<file path="config.mk">
export PLATFORM = asap7
export DESIGN_NAME = exec_flag_unit
export DESIGN_NICKNAME = d
export VERILOG_FILES = /design/src/rtl/exec_flag_unit.sv
export SDC_FILE = /design/constraint.sdc
export NUM_CORES = 1
export LEC_CHECK = 0
export BUFFER_PORTS_ARGS = -buffer_cell BUFx2_ASAP7_75t_R
export CAP_MARGIN = 20
export CORE_UTILIZATION = 62
export CORNER = WC
export CTS_CLUSTER_SIZE = 25
export DETAILED_ROUTE_END_ITERATION = 10
export HOLD_SLACK_MARGIN = 6.0
export MAX_ROUTING_LAYER = M5
export PLACE_DENSITY = 0.83
export SYNTH_ARGS = -nofsm -noshare
export SYNTH_HDL_FRONTEND = slang
export SYNTH_SLANG_ARGS = --single-unit
</file>
<file path="constraint.sdc">
# times in ps, capacitances in fF
create_clock -name clk -period 1307 [get_ports clk]
set_input_delay 65.35 -clock clk [delete_from_list [all_inputs] [get_ports clk]]
set_output_delay 65.35 -clock clk [all_outputs]
set_load 2 [all_outputs]
</file>
<file path="src/rtl/exec_flag_unit.sv">
// exec_flag_unit: execute-stage ALU producing the N/Z flag stream for branch
// logic. Single-cycle add/sub/cmp and a multi-cycle unsigned shift-add
// multiply, with a start/busy/done handshake toward the control unit.
// Optional build macro EXEC_FLAG_OVF_EN adds C_out/V_out carry and overflow
// flags; the multiply accumulator then widens to 2*DATA_W bits.
module exec_flag_unit #(
    parameter int DATA_W = 32,
    parameter int CNT_W  = 6
) (
    input  logic              clk,
    input  logic              rst_n,
    input  logic              start,
    input  logic [1:0]        op,
    input  logic              set_flags,
    input  logic [DATA_W-1:0] a,
    input  logic [DATA_W-1:0] b,
    output logic [DATA_W-1:0] result,
    output logic              N_in,
    output logic              Z_in,
    output logic              WE_flags,
    output logic              WE_result,
    output logic              busy,
    output logic              done
`ifdef EXEC_FLAG_OVF_EN
    ,
    output logic              C_out,
    output logic              V_out
`endif
);

`ifdef EXEC_FLAG_OVF_EN
    localparam int ACC_W = 2 * DATA_W;
`else
    localparam int ACC_W = DATA_W;
`endif
    localparam int MSB = DATA_W - 1;

    typedef enum logic [1:0] {S_IDLE, S_MUL, S_DONE} state_t;
    typedef enum logic [1:0] {OP_ADD = 2'b00, OP_SUB = 2'b01, OP_MUL = 2'b10, OP_CMP = 2'b11} op_t;

    state_t            state;
    op_t               op_in;
    logic              set_flags_q;
    logic [ACC_W-1:0]  a_sh;
    logic [ACC_W-1:0]  acc;
    logic [DATA_W-1:0] b_sh;
    logic [CNT_W-1:0]  cnt;

    logic [ACC_W-1:0]  acc_nxt;
    logic              last_iter;
    logic [DATA_W-1:0] alu_res;
    logic              fin_fire;
    logic [DATA_W-1:0] fin_res;
    logic              fin_we_res;
    logic              fin_sf;
`ifdef EXEC_FLAG_OVF_EN
    logic [DATA_W:0]   add_ext;
    logic [DATA_W:0]   sub_ext;
    logic              alu_c;
    logic              alu_v;
    logic              fin_c;
    logic              fin_v;
`endif

    assign op_in     = op_t'(op);
    assign acc_nxt   = acc + (b_sh[0] ? a_sh : '0);
    assign last_iter = (cnt == CNT_W'(DATA_W - 1));

    // Single-cycle ALU on the live operands; its value is registered at accept.
    always_comb begin
        alu_res = '0;
`ifdef EXEC_FLAG_OVF_EN
        add_ext = {1'b0, a} + {1'b0, b};
        sub_ext = {1'b0, a} + {1'b0, ~b} + (DATA_W + 1)'(1);
        alu_c   = 1'b0;
        alu_v   = 1'b0;
        case (op_in)
            OP_ADD: begin
                alu_res = add_ext[DATA_W-1:0];
                alu_c   = add_ext[DATA_W];
                alu_v   = (a[MSB] == b[MSB]) && (alu_res[MSB] != a[MSB]);
            end
            OP_SUB, OP_CMP: begin
                alu_res = sub_ext[DATA_W-1:0];
                alu_c   = sub_ext[DATA_W];
                alu_v   = (a[MSB] != b[MSB]) && (alu_res[MSB] != a[MSB]);
            end
            default: alu_res = '0;
        endcase
`else
        case (op_in)
            OP_ADD:         alu_res = a + b;
            OP_SUB, OP_CMP: alu_res = a - b;
            default:        alu_res = '0;
        endcase
`endif
    end

    // Select what gets registered on entry to DONE: fast path or last multiply step.
    always_comb begin
        fin_fire   = 1'b0;
        fin_res    = '0;
        fin_we_res = 1'b0;
        fin_sf     = 1'b0;
`ifdef EXEC_FLAG_OVF_EN
        fin_c      = 1'b0;
        fin_v      = 1'b0;
`endif
        if (state == S_MUL) begin
            fin_fire   = last_iter;
            fin_res    = acc_nxt[DATA_W-1:0];
            fin_we_res = 1'b1;
            fin_sf     = set_flags_q;
`ifdef EXEC_FLAG_OVF_EN
            fin_c      = |acc_nxt[ACC_W-1:DATA_W];
            fin_v      = |acc_nxt[ACC_W-1:DATA_W];
`endif
        end else if (state == S_IDLE && start && op_in != OP_MUL) begin
            fin_fire   = 1'b1;
            fin_res    = alu_res;
            fin_we_res = (op_in != OP_CMP);
            fin_sf     = set_flags;
`ifdef EXEC_FLAG_OVF_EN
            fin_c      = alu_c;
            fin_v      = alu_v;
`endif
        end
    end

    // Control FSM, multiply datapath and registered outputs.
    always_ff @(posedge clk or negedge rst_n) begin
        if (!rst_n) begin
            state       <= S_IDLE;
            set_flags_q <= 1'b0;
            a_sh        <= '0;
            b_sh        <= '0;
            acc         <= '0;
            cnt         <= '0;
            result      <= '0;
            N_in        <= 1'b0;
            Z_in        <= 1'b0;
            WE_flags    <= 1'b0;
            WE_result   <= 1'b0;
            busy        <= 1'b0;
            done        <= 1'b0;
`ifdef EXEC_FLAG_OVF_EN
            C_out       <= 1'b0;
            V_out       <= 1'b0;
`endif
        end else begin
            done      <= 1'b0;
            WE_flags  <= 1'b0;
            WE_result <= 1'b0;
            case (state)
                S_IDLE: begin
                    if (start) begin
                        busy        <= 1'b1;
                        set_flags_q <= set_flags;
                        a_sh        <= ACC_W'(a);
                        b_sh        <= b;
                        acc         <= '0;
                        cnt         <= '0;
                        state       <= (op_in == OP_MUL) ? S_MUL : S_DONE;
                    end
                end
                S_MUL: begin
                    acc  <= acc_nxt;
                    a_sh <= a_sh << 1;
                    b_sh <= b_sh >> 1;
                    cnt  <= cnt + 1'b1;
                    if (last_iter) state <= S_DONE;
                end
                S_DONE: begin
                    busy  <= 1'b0;
                    state <= S_IDLE;
                end
                default: state <= S_IDLE;
            endcase
            if (fin_fire) begin
                result    <= fin_res;
                done      <= 1'b1;
                WE_result <= fin_we_res;
                WE_flags  <= fin_sf;
                if (fin_sf) begin
                    N_in  <= fin_res[MSB];
                    Z_in  <= (fin_res == '0);
`ifdef EXEC_FLAG_OVF_EN
                    C_out <= fin_c;
                    V_out <= fin_v;
`endif
                end
            end
        end
    end

endmodule

</file>
* Word-level counts from Yosys, hierarchy flattened
Cells that the tools add are included.
Word-level totals: output and inout bits 38, input bits 70, logic and storage cells 67, register bits 143
Cells by class: $add $sub $neg 4, equal/unequal tests 10, muxes and demuxes 27, reductions and logical operators 13
Operators by type and width (count):
- one-hot mux 32 bit (2 select lines) | 4
- two-way mux 32 bit | 6
- adder 32 bit | 2
- logical NOT 32 bit | 1
- subtractor 32 bit | 1
- one-hot mux 6 bit (2 select lines) | 1
- two-way mux 1 bit | 10
- AND reduction 2 bit | 5
- inequality test 2 bit, second input constant | 4
- adder 6 x 1 -> 6 bit, second input constant | 1
- equality test 2 bit, second input constant | 3
- equality test 6 x 5 -> 1 bit, second input constant | 1
- two-way mux 2 bit | 3
- two-way mux 6 bit | 1
- equality test 2 x 1 -> 1 bit, second input constant | 2
- logical NOT 2 bit | 2
- one-hot mux 2 bit (2 select lines) | 1
- nonzero test 2 bit | 2
- logical AND 1 bit | 2
- one-hot mux 1 bit (2 select lines) | 1
- OR reduction 2 bit | 1

* Longest topological paths before layout
Gate-level depths: netlist of run 1.
depth in word-level cells 6, gate-level depth with buffers 19, gate-level depth less buffers 16

* Worst setup path after synthesis of run 1
OpenSTA, ideal clock, no wires.
path kind register -> register, start point reg b_sh[0], end point reg Z_in, path buffers 4, setup time 38.5 ps, data required time 1268.5 ps, slack 236.4 ps, data arrival time 1032.1 ps, cell stages (with the launch flop) 20, clock period less this slack 1070.6 ps, cell sequence DFFASRHQNx1 > BUFx2 > BUFx2 > BUFx2 > BUFx2 > NOR2x1 > FAx1 > AOI21x1 > OA211x2 > OA31x2 > AO21x1 > AO21x1 > AOI211x1 > XNOR2x2 > AND2x2 > AO21x1 > OR5x1 > OR5x1 > OR5x1 > OAI21x1
On the way: word-level cells in the longest chain between the ends 4
RTL lines:
- start, declared | line 46 | logic [DATA_W-1:0] b_sh;
- start signal, assigned | line 169 | b_sh <= b_sh >> 1;
- two-way mux 32 bit | line 66 | assign acc_nxt = acc + (b_sh[0] ? a_sh : '0);
- adder 32 bit | line 66
- two-way mux 32 bit | line 109 | if (state == S_MUL) begin
- logical NOT 32 bit | line 186 | Z_in <= (fin_res == '0);
- end signal, assigned | line 186
- end, declared | line 19 | output logic Z_in,
No other way between the ends. A chain may end at the register's enable or synchronous reset.

* Worst setup path in the final report of run 1
Ends and elaborated chain as after synthesis.

==> out/qor.csv, run 1 <==
stage;metric;value;unit
outcome;status;finished clean;
finish;Reg area;54.2;µm²
clocking;CTS Buf Count;17;
sta;Clock Skew;10.2;ps
logic_synthesis;sequential-to-total area share from yosys stat;26.1;%
worst_setup_path;Slowest cell on crit path;DFFASRHQNx1;
floorplan;die area;412;µm²
sta;final worst path period share;75.8;%
floorplan;die width;20.3;µm
route;Antenna Nets Post-Route;0;
route;drt initial violations;550;
placement;DP Wirelength;3530;µm
logic_synthesis;Seq cells post-synth;143;
sta;Max-slew headroom;16.2;%
pwr;Static Leak;2670;nW
pwr;P_int;0.142;mW
route;DRC;0;
route;final wirelength;4580;µm
logic_synthesis;top post-synthesis cells by count;143 x DFFASRHQNx1, 132 x AO21x1, 128 x INVx1;
clocking;CTS tree;done;
pwr;combinational power share;31.1;%
global_route;vias in the first global route;14096;
sta;Final TNS setup;0;ps
hold_path;Worst Hold Launch;a[27];
worst_setup_path;CP max FO;14;
placement;worst slack at placement;324;ps
logic_synthesis;count leader, synth;DFFASRHQNx1;
global_route;GRT Total Usage;17.5;%
pwr;Clk pwr share;42.7;%
floorplan;initial core utilization;62.9;%
sta;RSZ-0062 raised after global routing;false;
logic_synthesis;main area contributors after synthesis;DFFASRHQNx1 26%, XNOR2x2 5.9%, AO21x1 5.6%;
logic_synthesis;warnings from Yosys;1;
worst_setup_path;CP Class;reg2reg;
finish;Area Growth Syn to Fin;7.09;%
pwr;Reg power frac;26.1;%
worst_setup_path;Crit path arrival time;1084;ps
finish;nets;1869;
clocking;post-CTS setup buffer count;0;
hold_path;Hold Crit Class;in2reg;
route;routed vias;16197;
clocking;clk sink count;143;
sta;setup slack after layout;316;ps
route;Pre-antenna DRT Iters;4;
global_route;largest net degree at the start of global routing;79;
pwr;Power Density;1010;nW/µm²
clocking;H-tree depth;4;
worst_setup_path;crit path from;b_sh[0];
worst_setup_path;slowest stage delay, CP;160;ps
run;maxcap violations;0;
placement;gpl congestion;0.678;
sta;Fin. Hold Viols;0;
worst_setup_path;CP Capture Type;flop;
logic_synthesis;Post-Syn Area;208;µm²
global_route;first-pass GRT wire length;7210;µm
clocking;Worst-Skew Late Latency;130;ps
logic_synthesis;Netlist cell types;49;
finish;layout cell share with drive strength beyond 1;36.5;%
clocking;CTS max path bufs;2;
worst_setup_path;Critical Path Start Type;flop;
sta;final setup fails;0;
sta;Tmin final;991;ps
logic_synthesis;asr flop ratio synth;100;%
worst_setup_path;crit path cell chain;OR3x1, INVx1, FAx1, AOI21x1, OA211x2, OA31x2, AO21x1, AO21x1, AOI211x1, XNOR2x2, AND2x2, AO21x1, OR5x1, OR5x1, OR5x1, OAI21x1;
sta;Max Freq;1010;MHz
logic_synthesis;Post-Syn Area per Cell;0.127;µm²
global_route;grt ovf;0;
floorplan;# IOs;108;
clocking;Root Driver;BUFx4;
placement;Port Buffers;107;
worst_setup_path;r2r startpoint;b_sh[0];
route;post-DR vias/cell;8.34;
finish;Antenna diodes;0;
floorplan;Die H;20.3;µm
route;DR WL/cell;2.36;µm
pwr;P_sw;0.0788;mW
pwr;switching share of power;35.2;%
finish;FILL cells;1749;
clocking;Worst-path clk slew;26;ps
logic_synthesis;top cell type's share of synthesized area;26.1;%
finish;footprint of the multi-input gates;137;µm²
sta;Worst Max-Slew Pin Slew;268;ps
logic_synthesis;area leader, netlist;DFFASRHQNx1;
logic_synthesis;Synth Instances;1630;
sta;fin. max-slew vios;0;
logic_synthesis;Post-synth top flop;DFFASRHQNx1;
pwr;worst vdd ir;721;µV
floorplan;core region area;330;µm²
floorplan;row cnt;67;
worst_setup_path;Data required, critical path;1399;ps
==> per-stage QoR <==
step           utilization [%]  std cells  instance area, µm²  hold slack, ps  power [mW]
6_report                  67.4       1943                 223            11.8       0.224
5_1_grt                   67.4       1943                 223            6.25       0.231
4_1_cts                   67.3       1939                 222            6.66       0.224
3_5_place_dp              65.5       1894                 216            82.6       0.128
3_3_place_gp              65.5       1894                 216            81.8       0.127
2_1_floorplan                -       1772                 214            37.1       0.116
==> power groups by stage <==
stage          clock network, mW  registers [mW]  logic (mW)
2_1_floorplan                  0          0.0599      0.0564
3_3_place_gp                   0          0.0599      0.0673
3_5_place_dp                   0          0.0599      0.0680
4_1_cts                   0.0962          0.0585      0.0688
5_1_grt                    0.100          0.0584      0.0727
6_report                  0.0955          0.0585      0.0697
==> layout make-up <==
type	instances	area share [%]
inverters	128	2.52
flip-flops and latches	143	24.4
clock inverters	8	0.301
multi-input cells	1222	61.5
tie cells	143	2.81
well taps	134	1.76
clock buffers	22	1.89
repair buffers	143	4.85
==> path summary, 6_finish.rpt <==
kind	slack, ps	depth (start not counted)	end
max in group asynchronous	1189	4	acc[22]
setup / recovery	316	16	Z_in
min in group asynchronous	26	4	b_sh[6]
setup reg to reg	316	16	Z_in
hold / removal	12	4	a_sh[27]
hold reg to reg	77	1	b_sh[13]
==> state kept, by name, summed over array words and instances (netlist names) <==
name / flops
WE_flags: 1
done: 1
busy: 1
acc: 32
N_in: 1
state: 2
a_sh: 32
result: 32
set_flags_q: 1
b_sh: 32
cnt: 6
Z_in: 1
WE_result: 1
==> cells in the final DEF (no fill, tap or decap), types with 32 or more instances in the layout <==
| cell | n |
|---|---|
| OAI21x1 | 62 |
| TIEHIx1 | 143 |
| MAJx2 | 32 |
| DFFASRHQNx1 | 143 |
| XOR2x2 | 37 |
| XNOR2x2 | 76 |
| OR3x1 | 75 |
| INVx1 | 127 |
| AND2x2 | 95 |
| NOR2x1 | 67 |
| OR2x2 | 45 |
| BUFx2 | 135 |
| AO21x1 | 132 |
| OA21x2 | 58 |
| AOI21x1 | 83 |
| OR4x1 | 36 |
| NAND2x1 | 73 |
| OA211x2 | 93 |
| AND3x1 | 57 |
==> critical path, delay by kind of cell, from the launching register on <==
kind                       cells  cell delay (ps)
xor gates and xnor gates       1               62
adders and majority gates      1               79
AOI/OAI and AO/OA              8              310
DFF                            1              160
buffers and inverters          1               25
and+or+nand+nor                5              316
==> repair_timing <==
action                                  in CTS  in global routing
endpoints found under the setup margin       0                  0
hold buffers                                15                  4
endpoints found under the hold margin       89                  4
==> logic make-up after synthesis <==
kind of cell	synth area share [%]
flops	26.1
buf+inv	8.02
xor+xnor	9.06
other cells	0.0210
compound gates	31.0
simple gates	23.7
fa+ha+maj	2.12
==> routing by layer <==
metal  GRT usage, %  share of wire [%]  wire, µm  up-vias
M7                -                  0         0        -
M6                -                  0         0        0
M5             2.31                1.6        73        0
M4             3.01                 15       668       72
M3             25.6                 47      2150     1221
M2             34.9                 37      1690     8886
M1                -                  -         -     6018
No activity file was read; power rests on OpenSTA's default activity.
==> run 2: changes to the inputs <==
Settings changed: ABC_AREA set to 1.
Clock period 1307 ps to 935 ps, I/O delays scaled along.
==> run 2 against run 1 <==
Net effect:
- hold slack lost 3.8 ps
- core utilization grew 3.4 points
- sequential power grew to 4.2 times the previous value
- maximum frequency grew 22%
- critical path depth grew 3
- register-to-register slack lost 200 ps
- design area grew 8.5%
- sequential cell count is the same
- power grew to 4.3 times the previous value
- largest power group is now combinational logic
==> out/qor.csv, run 2 <==
stage;metric;value;unit
logic_synthesis;asr flop ratio synth;100;%
logic_synthesis;Netlist cell types;36;
clocking;clk sink count;143;
clocking;Worst-path clk slew;25;ps
worst_setup_path;crit path cell chain;INVx2, BUFx2, AND3x1, INVx1, AND2x2, AND2x2, INVx1, OA21x2, OAI21x1, INVx1, OAI21x1, AOI21x1, XOR2x2, NOR2x1, AOI21x1, NAND2x1, NOR2x1, NAND3x1, OAI21x1;
floorplan;row cnt;68;
placement;DP Wirelength;3900;µm
worst_setup_path;Slowest cell on crit path;DFFASRHQNx1;
hold_path;Hold Crit Class;in2async;
route;drt initial violations;311;
clocking;Worst-Skew Late Latency;131;ps
worst_setup_path;Crit path arrival time;912;ps
clocking;CTS tree;done;
logic_synthesis;Seq cells post-synth;143;
floorplan;core region area;341;µm²
worst_setup_path;slowest stage delay, CP;102;ps
pwr;Power Density;4000;nW/µm²
logic_synthesis;sequential-to-total area share from yosys stat;25.2;%
floorplan;Die H;20.6;µm
sta;Final TNS setup;0;ps
sta;Fin. Hold Viols;0;
sta;final worst path period share;87.2;%
sta;Tmin final;815;ps
clocking;Root Driver;BUFx4;
placement;gpl congestion;0.676;
logic_synthesis;Synth Instances;1924;
finish;nets;2294;
worst_setup_path;CP Class;reg2reg;
finish;FILL cells;1768;
global_route;grt ovf;0;
logic_synthesis;warnings from Yosys;1;
finish;Area Growth Syn to Fin;12.1;%
logic_synthesis;main area contributors after synthesis;DFFASRHQNx1 25%, AO21x1 10%, OAI21x1 9.9%;
global_route;GRT Total Usage;18.1;%
finish;footprint of the multi-input gates;140;µm²
logic_synthesis;Post-Syn Area per Cell;0.112;µm²
finish;Antenna diodes;0;
logic_synthesis;Post-Syn Area;215;µm²
worst_setup_path;CP Capture Type;flop;
worst_setup_path;reg2reg setup slack;120;ps
sta;Max Freq;1230;MHz
clocking;CTS max path bufs;2;
sta;setup slack after layout;120;ps
global_route;vias in the first global route;15611;
placement;Port Buffers;107;
clocking;H-tree depth;4;
clocking;# hold bufs at CTS;88;
logic_synthesis;area leader, netlist;DFFASRHQNx1;
route;final wirelength;4850;µm
sta;fin. max-slew vios;0;
sta;RSZ-0062 raised after global routing;false;
worst_setup_path;CP max FO;23;
sta;Worst Max-Slew Pin Slew;260;ps
floorplan;die width;20.6;µm
worst_setup_path;WP buf/inv;5;
floorplan;die area;426;µm²
logic_synthesis;top cell type's share of synthesized area;25.2;%
global_route;first-pass GRT wire length;7750;µm
finish;Reg area;54.2;µm²
sta;Clock Skew;9.19;ps
worst_setup_path;critical path's top delay family;simple AND/OR/NAND/NOR gates;
logic_synthesis;count leader, synth;INVx1;
sta;final setup fails;0;
route;Pre-antenna DRT Iters;4;
finish;most frequent cells in the layout;327 x INVx1, 256 x AO21x1, 227 x NOR2x1;
route;routed vias;17212;
finish;commonest non-fill, non-tap cell in the layout;INVx1;
outcome;status;finished clean;
global_route;largest net degree at the start of global routing;76;
worst_setup_path;Data required, critical path;1032;ps
placement;worst slack at placement;118;ps
route;DRC;0;
route;Antenna Nets Post-Route;0;
logic_synthesis;top post-synthesis cells by count;331 x INVx1, 257 x AO21x1, 227 x NOR2x1;
pwr;Static Leak;2400;nW
route;DR WL/cell;2.05;µm
floorplan;initial core utilization;63.2;%
floorplan;# IOs;108;
finish;layout cell share with drive strength beyond 1;22.1;%
worst_setup_path;Critical Path Start Type;flop;
sta;Max-slew headroom;18.7;%
clocking;CTS Buf Count;17;
run;maxcap violations;0;
pwr;worst vdd ir;2010;µV
clocking;post-CTS setup buffer count;0;
logic_synthesis;Post-synth top flop;DFFASRHQNx1;
route;post-DR vias/cell;7.26;
run 2: cell count changes after synthesis, moves of 46 or more:
cell | previous run | this run
XNOR2x2 | 76 | 6
NAND2x1 | 73 | 158
INVx1 | 128 | 331
BUFx2 | 115 | 69
OR3x1 | 75 | 15
NOR2x1 | 67 | 227
OAI21x1 | 62 | 183
AOI21x1 | 83 | 177
AO21x1 | 132 | 257
OA211x2 | 93 | 0
run 2: cells by family after synthesis:
group,synth area share [%]
other cells,0.0203
buf+inv,9.69
simple gates,27.9
flops,25.2
fa+ha+maj,0.278
compound gates,34.6
xor+xnor,2.31
run 2: final timing paths:
check / startpoint / end / cells after the start
worst min-delay path: rst_n / b_sh[28] / 4
min in group clk: a[20] / a_sh[20] / 4
max in group asynchronous: rst_n / acc[19] / 4
worst min register to register: acc[27] / acc[27] / 1
worst max register to register: b_sh[0] / Z_in / 19
worst max-delay path: b_sh[0] / Z_in / 19
run 2: layer usage:
| layer | wire length (µm) | GRT usage [%] | share of wire [%] | vias up |
|---|---|---|---|---|
| M1 | - | - | - | 6666 |
| M2 | 1700 | 34.7 | 35 | 9155 |
| M3 | 2330 | 27.3 | 48 | 1293 |
| M4 | 721 | 3.10 | 15 | 98 |
| M5 | 99 | 2.81 | 2.0 | 0 |
| M6 | 0 | - | 0 | 0 |
| M7 | 0 | - | 0 | - |
run 2: metrics by stage:
stage / cells / utilization [%] / hold slack, ps / instance area [µm²] / power [mW]
global route: 2372 / 70.8 / 6.18 / 241 / 1.00
detailed placement: 2244 / 67.1 / 76.8 / 229 / 0.816
CTS: 2364 / 70.6 / 6.17 / 241 / 0.958
finish: 2372 / 70.8 / 7.98 / 241 / 0.965
global placement: 2244 / 67.1 / 75.8 / 229 / 0.807
floorplan: 2066 / - / 18.5 / 222 / 0.740
run 2: final cells by class:
class,instances,area share (%)
Clock inverter,13,0.707
Tap cell,136,1.64
Multi-Input combinational cell,1364,58.1
Tie cell,143,2.59
Inverter,337,6.19
Timing Repair Buffer,217,6.74
Sequential cell,143,22.5
Clock buffer,19,1.55
run 2: worst register-to-register path, stage delays in order, from the launching register on:
cell         delay, ps
DFFASRHQNx1        102
INVx2               73
BUFx2              109
AND3x1              57
INVx1               18
AND2x2              40
AND2x2              42
INVx1               16
OA21x2              33
OAI21x1             15
INVx1               17
OAI21x1             30
AOI21x1             36
XOR2x2              42
NOR2x1              23
AOI21x1             47
NAND2x1             23
NOR2x1              22
NAND3x1             19
OAI21x1             19
run 2: power breakdown:
group          switching (mW)  internal (mW)
logic                   0.345          0.238
registers              0.0338          0.210
clock network          0.0642         0.0720
total                   0.443          0.520
==> run 3: changes to the inputs <==
Settings changed: ABC_AREA 1 to not set, CORE_UTILIZATION 62 to 47, GPL_ROUTABILITY_DRIVEN set to 1, PLACE_DENSITY 0.83 to 0.67.
==> run 3 against run 2 <==
Net effect:
- worst setup slack got worse by 97 ps
- via count decreased by 3.7%
- global-route usage down 3.3 points
- sequential power fell by 67%
- largest power group is now the clock network
- register-to-register slack worse by 97 ps
- die area increased by 24%
- largest cell class unchanged
==> out/qor.csv, run 3 (synthesized netlist as in run 1, its figures left out) <==
stage;metric;value;unit
floorplan;Die H;23.0;µm
placement;DP Wirelength;3890;µm
sta;Fin Hold WS;13.6;ps
finish;final instance area;232;µm²
floorplan;die area;530;µm²
sta;Worst Max-Slew Pin Slew;263;ps
clocking;Worst-Skew Late Latency;130;ps
finish;nets;1968;
finish;Area Growth Syn to Fin;11.4;%
clocking;clk sink count;143;
sta;Clock Skew;7.92;ps
global_route;GRT Max-Usage Layer;M2;
sta;Max-slew headroom;17.7;%
route;final wirelength;5060;µm
global_route;vias in the first global route;14507;
worst_setup_path;CP max FO;5;
route;Antenna Nets Post-Route;0;
worst_setup_path;Data required, critical path;1029;ps
hold_path;Hold Crit Class;in2reg;
floorplan;row cnt;77;
pwr;Static Leak;2830;nW
sta;Tmin final;912;ps
sta;final setup fails;0;
clocking;CTS tree;done;
global_route;M2 usage in global routing;29.8;%
clocking;Worst-path clk slew;26;ps
pwr;Tot Pwr;0.318;mW
route;DR WL/cell;2.45;µm
global_route;GR Layer Usage M4;2.52;%
worst_setup_path;Critical Path Start Type;flop;
floorplan;core region area;436;µm²
clocking;CTS max path bufs;2;
global_route;first-pass GRT wire length;7810;µm
route;DRC;0;
global_route;M3 global-route usage;21.5;%
floorplan;initial core utilization;47.7;%
clocking;Root Driver;BUFx4;
hold_path;Worst Hold Launch;a[30];
finish;commonest non-fill, non-tap cell in the layout;BUFx2;
outcome;status;finished clean;
worst_setup_path;r2r startpoint;acc[0];
sta;Final TNS setup;0;ps
finish;most frequent cells in the layout;222 x BUFx2, 143 x DFFASRHQNx1, 143 x TIEHIx1;
sta;Fin. Hold Viols;0;
floorplan;# IOs;108;
global_route;largest net degree at the start of global routing;75;
global_route;grt ovf;0;
route;drt initial violations;488;
sta;Max Freq;1100;MHz
run;maxcap violations;0;
sta;fin. max-slew vios;0;
pwr;worst vdd ir;925;µV
clocking;CTS Buf Count;17;
finish;layout cell share with drive strength beyond 1;40.0;%
global_route;GRT Total Usage;14.8;%
route;Pre-antenna DRT Iters;4;
placement;gpl congestion;0.659;
route;routed vias;16580;
finish;Antenna diodes;0;
placement;worst slack at placement;-0.571;ps
placement;Port Buffers;107;
floorplan;die width;23.0;µm
pwr;Power Density;1370;nW/µm²
clocking;H-tree depth;4;
finish;FILL cells;2359;
placement;placed cell areas;221;µm²
sta;setup slack after layout;22.8;ps
worst_setup_path;FF-to-FF path depth;16;
worst_setup_path;CP Class;reg2reg;
sta;final worst path period share;97.6;%
sta;RSZ-0062 raised after global routing;false;
worst_setup_path;Crit path arrival time;1007;ps
hold_path;hold path cells;5;
worst_setup_path;crit path from;acc[0];
worst_setup_path;CP Capture Type;flop;
route;post-DR vias/cell;8.03;
-- run 3: cell types whose count changed in the layout (fill, tap and decap cells not counted), moves of 39 or more --
cell,change
INVx1,-201
NOR2x1,-160
AO21x1,-124
OAI21x1,-121
AOI21x1,-94
OA211x2,+93
NAND2x1,-85
XNOR2x2,+70
OR3x1,+60
OR2x2,+39
-- run 3: timing repair --
action,CTS,global route
pin swaps,0,8
setup buffers,0,3
hold buffers,66,1
hold endpoints to repair,130,1
setup endpoints to repair,1,1
-- run 3: worst paths after layout --
kind                            end  slack (ps)
setup / recovery               Z_in          23
hold / removal             a_sh[30]          14
setup reg to reg               Z_in          23
hold reg to reg             b_sh[5]          79
max in group asynchronous   acc[26]         803
min in group asynchronous   b_sh[3]          24
-- run 3: critical path: stages (launching register included) --
cell and delay (ps):
DFFASRHQNx1 95, OR3x1 56, INVx1 23, FAx1 57, OR4x1 75, OAI21x1 19
OA31x2 53, AO21x1 53, AO31x2 46, AO21x1 37, XOR2x2 43, AND2x2 35
OR3x1 48, OR4x1 57, OR5x1 80, OR5x1 82, OAI21x1 15
-- run 3: power by group --
| part | switching (mW) | internal [mW] | leakage, nW |
|---|---|---|---|
| logic | 0.0533 | 0.0449 | 2460 |
| clock network | 0.0618 | 0.0738 | 97.0 |
| registers | 0 | 0.0813 | 277 |
-- run 3: metal layers --
metal	up-vias	wire (µm)
M3	922	2360
M4	73	486
M6	0	0
M2	9366	2140
M7	-	0
M5	0	74
M1	6219	-
-- run 3: area by class of cell --
cell class                      instances  area, µm²  share of cell area, %
Inverter                              128       5.63                   2.43
Timing Repair Buffer                  242       18.9                   8.15
Tie cell                              143       6.25                   2.70
Tap cell                              154       4.49                   1.94
Multi-Input combinational cell       1222        137                   59.1
Clock inverter                         11       1.18                  0.510
Sequential cell                       143       54.2                   23.4
Clock buffer                           21       3.99                   1.73
-- run 3: metrics by stage --
step	std cells	util [%]
3_5_place_dp	1962	50.7
2_1_floorplan	1772	-
5_1_grt	2064	53.2
6_report	2064	53.2
4_1_cts	2060	53.0
3_3_place_gp	1962	50.7
